[config.mk]
export PLATFORM = asap7
export DESIGN_NAME = btn_conditioner_flat
export DESIGN_NICKNAME = d
export VERILOG_FILES = /design/src/rtl/btn_conditioner_if.sv /design/src/rtl/btn_conditioner.sv /design/src/flat_wrapper.sv
export SDC_FILE = /design/constraint.sdc
export NUM_CORES = 1
export LEC_CHECK = 0
export BUFFER_PORTS_ARGS = -buffer_cell BUFx2_ASAP7_75t_R
export CAP_MARGIN = 20
export CORE_ASPECT_RATIO = 0.75
export CORE_UTILIZATION = 58
export CORNER = BC
export CTS_BUF_LIST = BUFx8_ASAP7_75t_R
export CTS_CLUSTER_SIZE = 30
export DETAILED_ROUTE_END_ITERATION = 10
export MAX_ROUTING_LAYER = M5
export PLACE_DENSITY = 0.87
export SLEW_MARGIN = 20
export SYNTH_ARGS = -nofsm -noshare
export SYNTH_HDL_FRONTEND = slang
export SYNTH_SLANG_ARGS = --single-unit
[constraint.sdc]
# times in ps, capacitances in fF
create_clock -name clk -period 374 [get_ports clk]
set_input_delay 56.1 -clock clk [delete_from_list [all_inputs] [get_ports clk]]
set_output_delay 56.1 -clock clk [all_outputs]
set_load 10 [all_outputs]
[src/rtl/btn_conditioner_if.sv]
`default_nettype none
// ============================================================================
// Module   : btn_conditioner_if
// Brief    : Raw button inputs and conditioned level/pulse outputs.
// Revision : 1.0 - initial release
// ============================================================================
interface btn_conditioner_if #(
    parameter int N_BTN = 5
);
    logic [N_BTN-1:0] btn_raw;
    logic [N_BTN-1:0] btn_level;
    logic [N_BTN-1:0] btn_pulse;
    logic             any_pulse;

    modport master (
        output btn_raw,
        input  btn_level,
        input  btn_pulse,
        input  any_pulse
    );

    modport slave (
        input  btn_raw,
        output btn_level,
        output btn_pulse,
        output any_pulse
    );
endinterface
`default_nettype wire

[src/rtl/btn_conditioner.sv]
`default_nettype none
// ============================================================================
// Module   : btn_conditioner
// Brief    : Per-button 2-flop synchroniser, debouncer and press-pulse
//            generator. Define AUTOREPEAT_EN to add hold-to-repeat pulses.
// Revision : 1.0 - initial release
// ============================================================================
module btn_conditioner #(
    parameter int N_BTN           = 5,
    parameter int DEBOUNCE_CYCLES = 250000,
    parameter int ACTIVE_LOW      = 1,
    parameter int REPEAT_DELAY    = 12500000,
    parameter int REPEAT_PERIOD   = 5000000
) (
    input  wire logic        clk,
    input  wire logic        reset,
    btn_conditioner_if.slave bus
);

    localparam int               c_CW       = $clog2(DEBOUNCE_CYCLES) + 1;
    localparam logic [c_CW-1:0]  c_CNT_LAST = c_CW'(DEBOUNCE_CYCLES - 1);
    localparam logic [N_BTN-1:0] c_RELEASED = (ACTIVE_LOW != 0) ? '1 : '0;

`ifdef AUTOREPEAT_EN
    localparam int              c_HOLD_MAX     = (REPEAT_DELAY > REPEAT_PERIOD) ?
                                                 REPEAT_DELAY : REPEAT_PERIOD;
    localparam int              c_HW           = $clog2(c_HOLD_MAX + 1);
    localparam logic [c_HW-1:0] c_DELAY_LAST   = c_HW'(REPEAT_DELAY - 1);
    localparam logic [c_HW-1:0] c_PERIOD_LAST  = c_HW'(REPEAT_PERIOD - 1);
`endif

    typedef enum logic [1:0] {
        ST_IDLE         = 2'd0,
        ST_PRESS_WAIT   = 2'd1,
        ST_PRESSED      = 2'd2,
        ST_RELEASE_WAIT = 2'd3
    } state_t;

    if (DEBOUNCE_CYCLES < 2 || REPEAT_DELAY < 1 || REPEAT_PERIOD < 1) begin : g_bad_params
        $error("btn_conditioner: DEBOUNCE_CYCLES must be >= 2 and REPEAT_* >= 1");
    end

    logic [N_BTN-1:0] r_sync1;
    logic [N_BTN-1:0] r_sync2;
    logic [N_BTN-1:0] w_s_sync;
    logic [N_BTN-1:0] w_level;
    logic [N_BTN-1:0] w_pulse;

    // Plain flop pair; polarity is normalised only after the second stage.
    always_ff @(posedge clk or posedge reset) begin
        if (reset) begin
            r_sync1 <= c_RELEASED;
            r_sync2 <= c_RELEASED;
        end else begin
            r_sync1 <= bus.btn_raw;
            r_sync2 <= r_sync1;
        end
    end

    assign w_s_sync = r_sync2 ^ c_RELEASED;

    for (genvar gi = 0; gi < N_BTN; gi++) begin : g_btn
        state_t          r_state;
        logic [c_CW-1:0] r_cnt;
        logic            r_level_b;
        logic            r_pulse_b;
`ifdef AUTOREPEAT_EN
        logic [c_HW-1:0] r_hold;
        logic            r_repeating;
        logic [c_HW-1:0] w_hold_last;

        assign w_hold_last = r_repeating ? c_PERIOD_LAST : c_DELAY_LAST;
`endif

        always_ff @(posedge clk or posedge reset) begin
            if (reset) begin
                r_state   <= ST_IDLE;
                r_cnt     <= '0;
                r_level_b <= 1'b0;
                r_pulse_b <= 1'b0;
`ifdef AUTOREPEAT_EN
                r_hold      <= '0;
                r_repeating <= 1'b0;
`endif
            end else begin
                r_pulse_b <= 1'b0;
`ifdef AUTOREPEAT_EN
                // Hold tracking only survives while staying in PRESSED.
                r_hold      <= '0;
                r_repeating <= 1'b0;
`endif
                case (r_state)
                    ST_IDLE: begin
                        if (w_s_sync[gi]) begin
                            r_state <= ST_PRESS_WAIT;
                            r_cnt   <= c_CW'(1);
                        end
                    end
                    ST_PRESS_WAIT: begin
                        if (!w_s_sync[gi]) begin
                            r_state <= ST_IDLE;
                            r_cnt   <= '0;
                        end else if (r_cnt == c_CNT_LAST) begin
                            r_state   <= ST_PRESSED;
                            r_cnt     <= '0;
                            r_level_b <= 1'b1;
                            r_pulse_b <= 1'b1;
                        end else begin
                            r_cnt <= r_cnt + 1'b1;
                        end
                    end
                    ST_PRESSED: begin
                        if (!w_s_sync[gi]) begin
                            r_state <= ST_RELEASE_WAIT;
                            r_cnt   <= c_CW'(1);
                        end
`ifdef AUTOREPEAT_EN
                        else if (r_hold == w_hold_last) begin
                            r_pulse_b   <= 1'b1;
                            r_hold      <= '0;
                            r_repeating <= 1'b1;
                        end else begin
                            r_hold      <= r_hold + 1'b1;
                            r_repeating <= r_repeating;
                        end
`endif
                    end
                    ST_RELEASE_WAIT: begin
                        if (w_s_sync[gi]) begin
                            r_state <= ST_PRESSED;
                            r_cnt   <= '0;
                        end else if (r_cnt == c_CNT_LAST) begin
                            r_state   <= ST_IDLE;
                            r_cnt     <= '0;
                            r_level_b <= 1'b0;
                        end else begin
                            r_cnt <= r_cnt + 1'b1;
                        end
                    end
                    default: begin
                        r_state   <= ST_IDLE;
                        r_cnt     <= '0;
                        r_level_b <= 1'b0;
                    end
                endcase
            end
        end

        assign w_level[gi] = r_level_b;
        assign w_pulse[gi] = r_pulse_b;
    end

    assign bus.btn_level = w_level;
    assign bus.btn_pulse = w_pulse;
    assign bus.any_pulse = |w_pulse;

endmodule
`default_nettype wire

[src/flat_wrapper.sv]
// flat-port wrapper written by rule: the top's interface ports become plain ports
module btn_conditioner_flat 
#(
    parameter int N_BTN           = 5,
    parameter int DEBOUNCE_CYCLES = 250000,
    parameter int ACTIVE_LOW      = 1,
    parameter int REPEAT_DELAY    = 12500000,
    parameter int REPEAT_PERIOD   = 5000000
)
  (clk, reset, bus_btn_raw, bus_btn_level, bus_btn_pulse, bus_any_pulse);
  btn_conditioner_if #(.N_BTN(N_BTN)) bus_i ();
  input  wire logic clk;
  input  wire logic reset;
  input wire logic [$bits(bus_i.btn_raw)-1:0] bus_btn_raw;
  output wire logic [$bits(bus_i.btn_level)-1:0] bus_btn_level;
  output wire logic [$bits(bus_i.btn_pulse)-1:0] bus_btn_pulse;
  output wire logic [$bits(bus_i.any_pulse)-1:0] bus_any_pulse;
  assign bus_i.btn_raw = bus_btn_raw;
  assign bus_btn_level = bus_i.btn_level;
  assign bus_btn_pulse = bus_i.btn_pulse;
  assign bus_any_pulse = bus_i.any_pulse;
  btn_conditioner #(.N_BTN(N_BTN), .DEBOUNCE_CYCLES(DEBOUNCE_CYCLES), .ACTIVE_LOW(ACTIVE_LOW), .REPEAT_DELAY(REPEAT_DELAY), .REPEAT_PERIOD(REPEAT_PERIOD)) u_core (.clk(clk), .reset(reset), .bus(bus_i));
endmodule
## Yosys cells after proc, flatten, opt, wreduce, memory -nomap -nowiden

Cells that the tools add are included.

| storage, ports and cells | value |
|---|---|
| flip-flop bits (word level) | 125 |
| output and inout bits | 11 |
| memory bits (read-only) | 0 |
| input port bits | 7 |
| latch bits | 0 |
| memories kept | 0 |
| bits in writable memories | 0 |

| cells by class | value |
|---|---|
| reduce and logical (&&, ||, !) cells | 26 |
| shift-type cells | 0 |
| multipliers | 0 |
| add/sub/neg operators | 5 |
| div/mod/pow operators | 0 |
| equal/unequal tests | 60 |
| bitwise logic cells | 1 |
| magnitude comparators | 0 |
| muxes and demuxes | 105 |

Operators with widths:

| operator | number |
|---|---|
| $mux 19 | 25 |
| $pmux 19 s4 | 5 |
| $add 19x1->19 const B | 5 |
| $eq 19x18->1 const B | 5 |
| $mux 2 | 30 |
| $ne 2x1->1 const B | 20 |
| $pmux 2 s4 | 5 |
| $mux 1 | 35 |
| $reduce_and 5->1 | 5 |
| $eq 2x2->1 const B | 10 |
| $ne 2x2->1 const B | 10 |
| $reduce_and 4->1 | 5 |
| $ne 3x1->1 const B | 5 |
| $ne 3x3->1 const B | 5 |
| $eq 2x1->1 const B | 5 |
| $logic_not 2->1 | 5 |
| $pmux 1 s2 | 5 |
| $reduce_and 2->1 | 5 |
| $reduce_bool 2->1 | 5 |
| $not 5->5 | 1 |
| $reduce_or 5->1 | 1 |

## Longest topological paths before layout

Gate-level depths: netlist of run 1.

| logic depth | value |
|---|---|
| depth in word-level cells | 4 |
| depth in mapped cells | 7 |
| depth with buffers taken out | 5 |

## Worst setup path after synthesis of run 1

No wires, ideal clock.

| timing | value |
|---|---|
| path kind | reg2reg |
| start point | register u_core.g_btn[4].r_cnt[1] |
| end point | register u_core.g_btn[4].r_cnt[15] |
| arrival | 218.6 ps |
| cell stages (with the launch flop) | 6 |
| buffers on the path | 0 |
| path slack | 140.3 ps |
| setup time | 15.1 ps |
| path through | DFFASRHQNx1 -> OR5x2 -> OR5x1 -> OR4x1 -> OR4x1 -> AOI21x1 |

| between the ends | value |
|---|---|
| word-level cells in the longest chain between the ends | 4 |
| elaborated cells between the ends (all ways) | 6 |
| classes of those cells | add/sub (1); eq/ne (1); mux (4) |

RTL lines:

| what | line | text |
|---|---|---|
| from (decl) | btn_conditioner.sv:64 | `logic [c_CW-1:0] r_cnt;` |
| from (signal assigned) | btn_conditioner.sv:96 | `r_cnt <= c_CW'(1);` |
| from (signal assigned) | btn_conditioner.sv:109 | `r_cnt <= r_cnt + 1'b1;` |
| from (signal assigned) | btn_conditioner.sv:115 | `r_cnt <= c_CW'(1);` |
| $add 19x1->19 / $eq 19x18->1 (equally long branches) | n/a |  |
| $mux 19 * | btn_conditioner.sv:103, btn_conditioner.sv:132 |  |
| $mux 19 (on tied branches) | btn_conditioner.sv:129, btn_conditioner.sv:100 |  |
| $pmux 19 s4 * | btn_conditioner.sv:92 | `case (r_state)` |

Mark *: on every way between the ends. The rest lies on a longest branch, timed or not.
A chain may end at the register's enable or synchronous reset.

## Worst setup path after layout of run 1

| timing | value |
|---|---|
| start point | register u_core.g_btn[3].r_cnt[1] |
| end point | register u_core.g_btn[3].r_cnt[8] |

| between the ends | value |
|---|---|
| word-level cells in the longest chain between the ends | 4 |
| elaborated cells between the ends (all ways) | 6 |
| classes of those cells | add/sub (1); eq/ne (1); mux (4) |

RTL lines:

| what | line |
|---|---|
| from (decl) | btn_conditioner.sv:64 |
| from (signal assigned) | btn_conditioner.sv:96 |
| from (signal assigned) | btn_conditioner.sv:109 |
| from (signal assigned) | btn_conditioner.sv:115 |
| $add 19x1->19 / $eq 19x18->1 (equally long branches) | n/a |
| $mux 19 * | btn_conditioner.sv:103, btn_conditioner.sv:132 |
| $mux 19 (on tied branches) | btn_conditioner.sv:129, btn_conditioner.sv:100 |
| $pmux 19 s4 * | btn_conditioner.sv:92 |

Marked as above.

==> flow_summary.toml, run 1 <==
[timing]
tightest_slew_ps = 196
hold_viol = 0
whs_ps = 5.64
fin_tns_setup_ps = 0
rsz0062_at_grt = "false"
fin_crit_ps = 262
period_share = 0.700
slew-limit-headroom = 0.386
setup_viol = 0
fin_skew_ps = 4.08
clock.fmax_mhz = 3820
slew_viol_final = 0

[critical_path]
critical_path_class = "register to register"
worstPathCellList = "OR4x1 -> OR5x1 -> OA31x2 -> OA211x2 -> AO221x1"
end_kind = "register"
crit_start = "u_core.g_btn[3].r_cnt[1]$_DFFE_PP0P_"
cp_data_required_time_ps = 415
crit_family = "compound AO/OA/AOI/OAI gates"
crit_arrival_ps = 303
slowest_delay_ps = 49
rrSetupSlack_ps = 112
r2r_end = "u_core.g_btn[3].r_cnt[8]$_DFFE_PP0P_"
cp.buffers_inverters = 0
reg2reg_depth = 5
cp_max_fo = 31
start_kind = "register"
slowest_stage = "DFFASRHQNx1"
r2r-start = "u_core.g_btn[3].r_cnt[1]$_DFFE_PP0P_"

[synthesis]
synth_seq_cells = 125
synthCells = 726
syn_avg_cell_area_sq_um = 0.140
seq_area_frac_synth = 0.466
synth.distinct_cells = 34
synthArstFlopShare = 1.00
yosysWarnings = 1
netlist_area_sq_um = 102
synth-main-ff-cell = "DFFASRHQNx1"

[global_routing]
first_global_vias = 6031
track_usage = 0.114
grt_start_max_net_pins = 64
grt-ovfl-total = 0
grt_pass1_wl_mm = 2.74

[hold_path]
hold_start = "bus_btn_raw[3]"
holdPathStages = 1
whs_endpoint = "u_core.r_sync1[3]$_DFF_PP1_"
holdCritPathClass = "input pin to register"

[clocking]
cts_sinks = 125
clock_path_buffers = 2
cts-htree-levels = 4
postCtsSetupRepairBufs = 0
hold_buffers = 0
clk_transition_reported_paths_ps = 13
cts_inserted_buffers = 17
cts_tree = "built"
clock_latency_ps = 49
cts_resized = 0
root_buffer = "BUFx8"

[power]
max-vdd-ir-drop_uv = 4140
p_switching_w = 0.000317
p_int_w = 0.000625
netSwitchingFraction = 0.337
power_frac_clock = 0.488
pwr-share-seq = 0.368
p_leak_nw = 51.9
p_per_area_nw_per_um2 = 8350
power_frac_comb = 0.144

[placed_design]
numPortBuffers = 17
routabilityCongestion = 0.623
dp_hpwl_mm = 1.13
dp.cells = 920

[detailed_routing]
firstDrtPassIters = 3
ant_nets = 0
route.detailed.drc = 0
vias_per_cell = 7.28
first_iter_violations = 198
vias = 6927
wl_per_cell_microns = 1.71
wl_mm = 1.63

[flow_run]
max_cap_viol_count = 0

[finish]
regArea_sq_um = 47.4
multi_input_area_sq_um = 47.2
final_cell_mix = "125 x DFFASRHQNx1, 125 x TIEHIx1, 103 x INVx1"
diodes = 0
n_fill_cell = 858
drive_above_1_share = 0.190
synthToLayoutAreaGrowth_pct = 11.1
fin_nets = 862
stdcell_count = 952

[die]
core_area_sq_um = 173
fp.dieArea_sq_um = 233
start_util = 0.589
fp.dieW_microns = 17.3
ios = 18
row_count = 42
die_h_microns = 13.5

[outcome]
status = "finished, final reports clean"
## final cells by class
cell class	instances	area share
clock inverter	13	0.00955
multi-input combinational	464	0.418
sequential	125	0.420
timing repair buffer	19	0.0130
tap	84	0.0217
tie	125	0.0484
clock buffer	19	0.0294
inverter	103	0.0401
## sequential cells by signal, indices dropped and copies added, names as in the netlist
register,flops
u_core.g_btn.r_cnt,95
u_core.g_btn.r_level_b,5
u_core.g_btn.r_pulse_b,5
u_core.g_btn.r_state,10
u_core.r_sync1,5
u_core.r_sync2,5
## cells by family after synthesis
kind of cell,after synthesis,share of synthesized area
buffers and inverters,136,0.0687
DFF,125,0.466
xor gates and xnor gates,19,0.0300
and+or+nand+nor,266,0.248
other,1,0.000430
AOI/OAI and AO/OA,179,0.186
## power by group through the flow
stage	registers [W]	logic [W]	clock network, W
2_1_floorplan	0.000350	0.000130	0
3_3_place_gp	0.000352	0.000133	0
3_5_place_dp	0.000353	0.000134	0
4_1_cts	0.000346	0.000135	0.000464
5_1_grt	0.000348	0.000143	0.000484
6_report	0.000347	0.000136	0.000460
## through the flow
stage          area [sq um]  power, W  setup WS (ps)  utilization
2_1_floorplan           107  0.000480            140            -
3_3_place_gp            109  0.000485            129        0.629
3_5_place_dp            109  0.000487            123        0.629
4_1_cts                 113  0.000945            119        0.654
5_1_grt                 113  0.000975            110        0.654
6_report                113  0.000943            112        0.654
## metal layers
layer	global-route usage	up-vias	wire, microns
M1	-	2671	-
M2	0.221	3840	662
M3	0.168	390	794
M4	0.0258	26	148
M5	0.0172	0	20
M6	-	0	0
M7	-	-	0
## how the worst max path moves through the flow
stage                                            endpoint  slack [ps]  depth (start not counted)
floorplan           u_core.g_btn[4].r_cnt[15]$_DFFE_PP0P_         140                          5
global placement     u_core.g_btn[3].r_cnt[8]$_DFFE_PP0P_         129                          5
detailed placement   u_core.g_btn[3].r_cnt[8]$_DFFE_PP0P_         123                          5
CTS                  u_core.g_btn[3].r_cnt[8]$_DFFE_PP0P_         119                          5
global route         u_core.g_btn[3].r_cnt[8]$_DFFE_PP0P_         110                          5
finish               u_core.g_btn[3].r_cnt[8]$_DFFE_PP0P_         112                          5
## synth_stat cells (9+ instances only)
| library cell | instances | area share |
|---|---|---|
| DFFASRHQNx1 | 125 | 0.47 |
| INVx1 | 103 | 0.044 |
| AO21x1 | 91 | 0.078 |
| OR4x1 | 37 | 0.037 |
| OR3x1 | 36 | 0.031 |
| AND3x1 | 33 | 0.028 |
| BUFx2 | 32 | 0.023 |
| OR2x2 | 32 | 0.028 |
| NOR2x1 | 29 | 0.025 |
| NAND2x1 | 28 | 0.024 |
| OA21x2 | 24 | 0.024 |
| OAI21x1 | 23 | 0.026 |
| AND2x2 | 22 | 0.019 |
| OR5x1 | 16 | 0.018 |
| AND4x1 | 15 | 0.015 |
| AND5x1 | 10 | 0.011 |
| XNOR2x2 | 10 | 0.016 |
| XOR2x2 | 9 | 0.014 |
## worst reg2reg max path: cells and delay by family, from the launching register on
kind / cells / stage delay [ps]
simple gates: 2 / 90
flops: 1 / 49
compound gates: 3 / 115
Note: power is estimated with default switching activity, not from simulation.
==> run 2, diff against run 1 <==
==> constraint.sdc (replaced) <==
# times in ps, capacitances in fF
create_clock -name clk -period 215 [get_ports clk]
set_input_delay 32.25 -clock clk [delete_from_list [all_inputs] [get_ports clk]]
set_output_delay 32.25 -clock clk [all_outputs]
set_load 10 [all_outputs]
==> flow_summary.toml, run 2 (same netlist as run 1, synthesis figures left out) <==
[placed_design]
routabilityCongestion = 0.626
dp.cells = 999
dp_hpwl_mm = 1.31
placed_area_sq_um = 116
pre_cts_ws_ps = 9.01
numPortBuffers = 17

[flow_run]
max_cap_viol_count = 0

[timing]
tightest_slew_ps = 116
hold_viol = 0
clock.fmax_mhz = 4740
slew_viol_final = 0
worst_slack_ps = 3.84
period_share = 0.982
fin_crit_ps = 211
fin_skew_ps = 3.39
rsz0062_at_grt = "false"
slew-limit-headroom = 0.637
setup_viol = 0

[finish]
top_register = "u_core.g_btn.r_cnt"
final_cell_mix = "125 x DFFASRHQNx1, 125 x TIEHIx1, 102 x INVx1"
drive_above_1_share = 0.268
top_regs = "u_core.g_btn.r_cnt x95, u_core.g_btn.r_state x10"
stdcell_count = 1042
fin_nets = 952
largest_register_ffs = 95
n_fill_cell = 803
fin_area_sq_um = 122
diodes = 0
synthToLayoutAreaGrowth_pct = 20.2

[detailed_routing]
wl_per_cell_microns = 1.76
firstDrtPassIters = 4
wl_mm = 1.83
vias_per_cell = 7.19
wl_m4_microns = 187
wl_m3_microns = 921
ant_nets = 0
first_iter_violations = 188
drt-m2-wl_microns = 699
route.detailed.drc = 0
vias = 7491

[global_routing]
grt_start_max_net_pins = 46
first_global_vias = 6553
grt_pass1_wl_mm = 3.03
track_usage = 0.128
grt-ovfl-total = 0

[critical_path]
r2r-start = "u_core.g_btn[1].r_cnt[3]$_DFFE_PP0P_"
crit_arrival_ps = 245
cp_data_required_time_ps = 248
crit_start = "u_core.g_btn[1].r_cnt[3]$_DFFE_PP0P_"
critical_path_class = "register to register"
slowest_delay_ps = 47
crit_top_cell = "OR4x1"
cp_max_fo = 6
worstPathCellList = "OR5x1 -> OR4x1 -> OR4x1 -> XNOR2x2 -> AO22x1"
end_kind = "register"
slowest_stage = "DFFASRHQNx1"
start_kind = "register"

[die]
ios = 18
fp.dieW_microns = 17.3
core_area_sq_um = 173
fp.dieArea_sq_um = 233
start_util = 0.589
row_count = 42
die_h_microns = 13.5

[power]
max-vdd-ir-drop_uv = 8350
netSwitchingFraction = 0.360
power_frac_comb = 0.176
p_switching_w = 0.000622
p_int_w = 0.00111
power_frac_clock = 0.485
pwr-share-seq = 0.339
p_leak_nw = 63.3
p_per_area_nw_per_um2 = 14200

[clocking]
cts_sinks = 125
clk_transition_reported_paths_ps = 14
cts_resized = 0
root_buffer = "BUFx8"
cts-htree-levels = 4
clock_latency_ps = 48
clock_path_buffers = 2
cts_inserted_buffers = 17
cts_tree = "built"

[outcome]
status = "finished, final reports clean"

[hold_path]
holdCritPathClass = "input pin to asynchronous set/reset pin"
[run 2: final timing paths]
path                       depth (start not counted)                                      to  slack [ps]
max                                                5   u_core.g_btn[1].r_cnt[18]$_DFFE_PP0P_           4
min                                                2  u_core.g_btn[0].r_state[1]$_DFFE_PP0P_           3
max reg2reg                                        5   u_core.g_btn[1].r_cnt[18]$_DFFE_PP0P_           4
min reg2reg                                        1             u_core.r_sync2[4]$_DFF_PP1_          31
max in group asynchronous                          3    u_core.g_btn[1].r_cnt[7]$_DFFE_PP0P_         135
min in group clk                                   3             u_core.r_sync1[2]$_DFF_PP1_           7
[run 2: area by class of cell]
class                   count  area (sq um)  area share
multi-input cells         464          47.3       0.388
inverters                 103          4.53      0.0371
clock inverters            15          2.61      0.0214
tie cells                 125          5.47      0.0448
flip-flops and latches    125          47.4       0.388
clock buffers              17          2.97      0.0244
repair buffers            109          9.37      0.0768
well taps                  84          2.45      0.0201
[run 2: per-stage QoR]
step,power [W],utilization,hold slack (ps),setup TNS [ps]
after global placement,0.000888,0.670,30.9,0
after floorplan,0.000836,-,22.3,-32.7
final,0.00173,0.707,2.58,0
after global routing,0.00177,0.707,3.81,0
after detailed placement,0.000892,0.670,31.3,0
after CTS,0.00173,0.707,4.66,0
[run 2: what timing repair did]
item / in CTS / in global routing
setup buffers: 0 / 1
hold buffers: 10 / 0
endpoints found under the setup margin: 0 / 1
hold endpoints to repair: 5 / 0
[run 2: power by group through the flow]
stage	clock [W]	combinational (W)	sequential (W)
detailed placement	0	0.000294	0.000598
CTS	0.000841	0.000299	0.000586
finish	0.000839	0.000304	0.000586
global route	0.000871	0.000317	0.000587
floorplan	0	0.000228	0.000608
global placement	0	0.000290	0.000598
[run 2: per-layer routing]
layer  track usage  vias up  part of all wire
M1               -     2851                 -
M2           0.240     4116              0.38
M3           0.196      491              0.50
M4          0.0250       33              0.10
M5          0.0201        0             0.013
M6               -        0                 0
M7               -        -                 0
[run 2: critical path, delay by kind of cell (launching register included)]
family | cells | cell delay, ps
AO/OA/AOI/OAI | 1 | 15
flip-flops | 1 | 47
XOR/XNOR | 1 | 21
AND/OR/NAND/NOR | 3 | 113
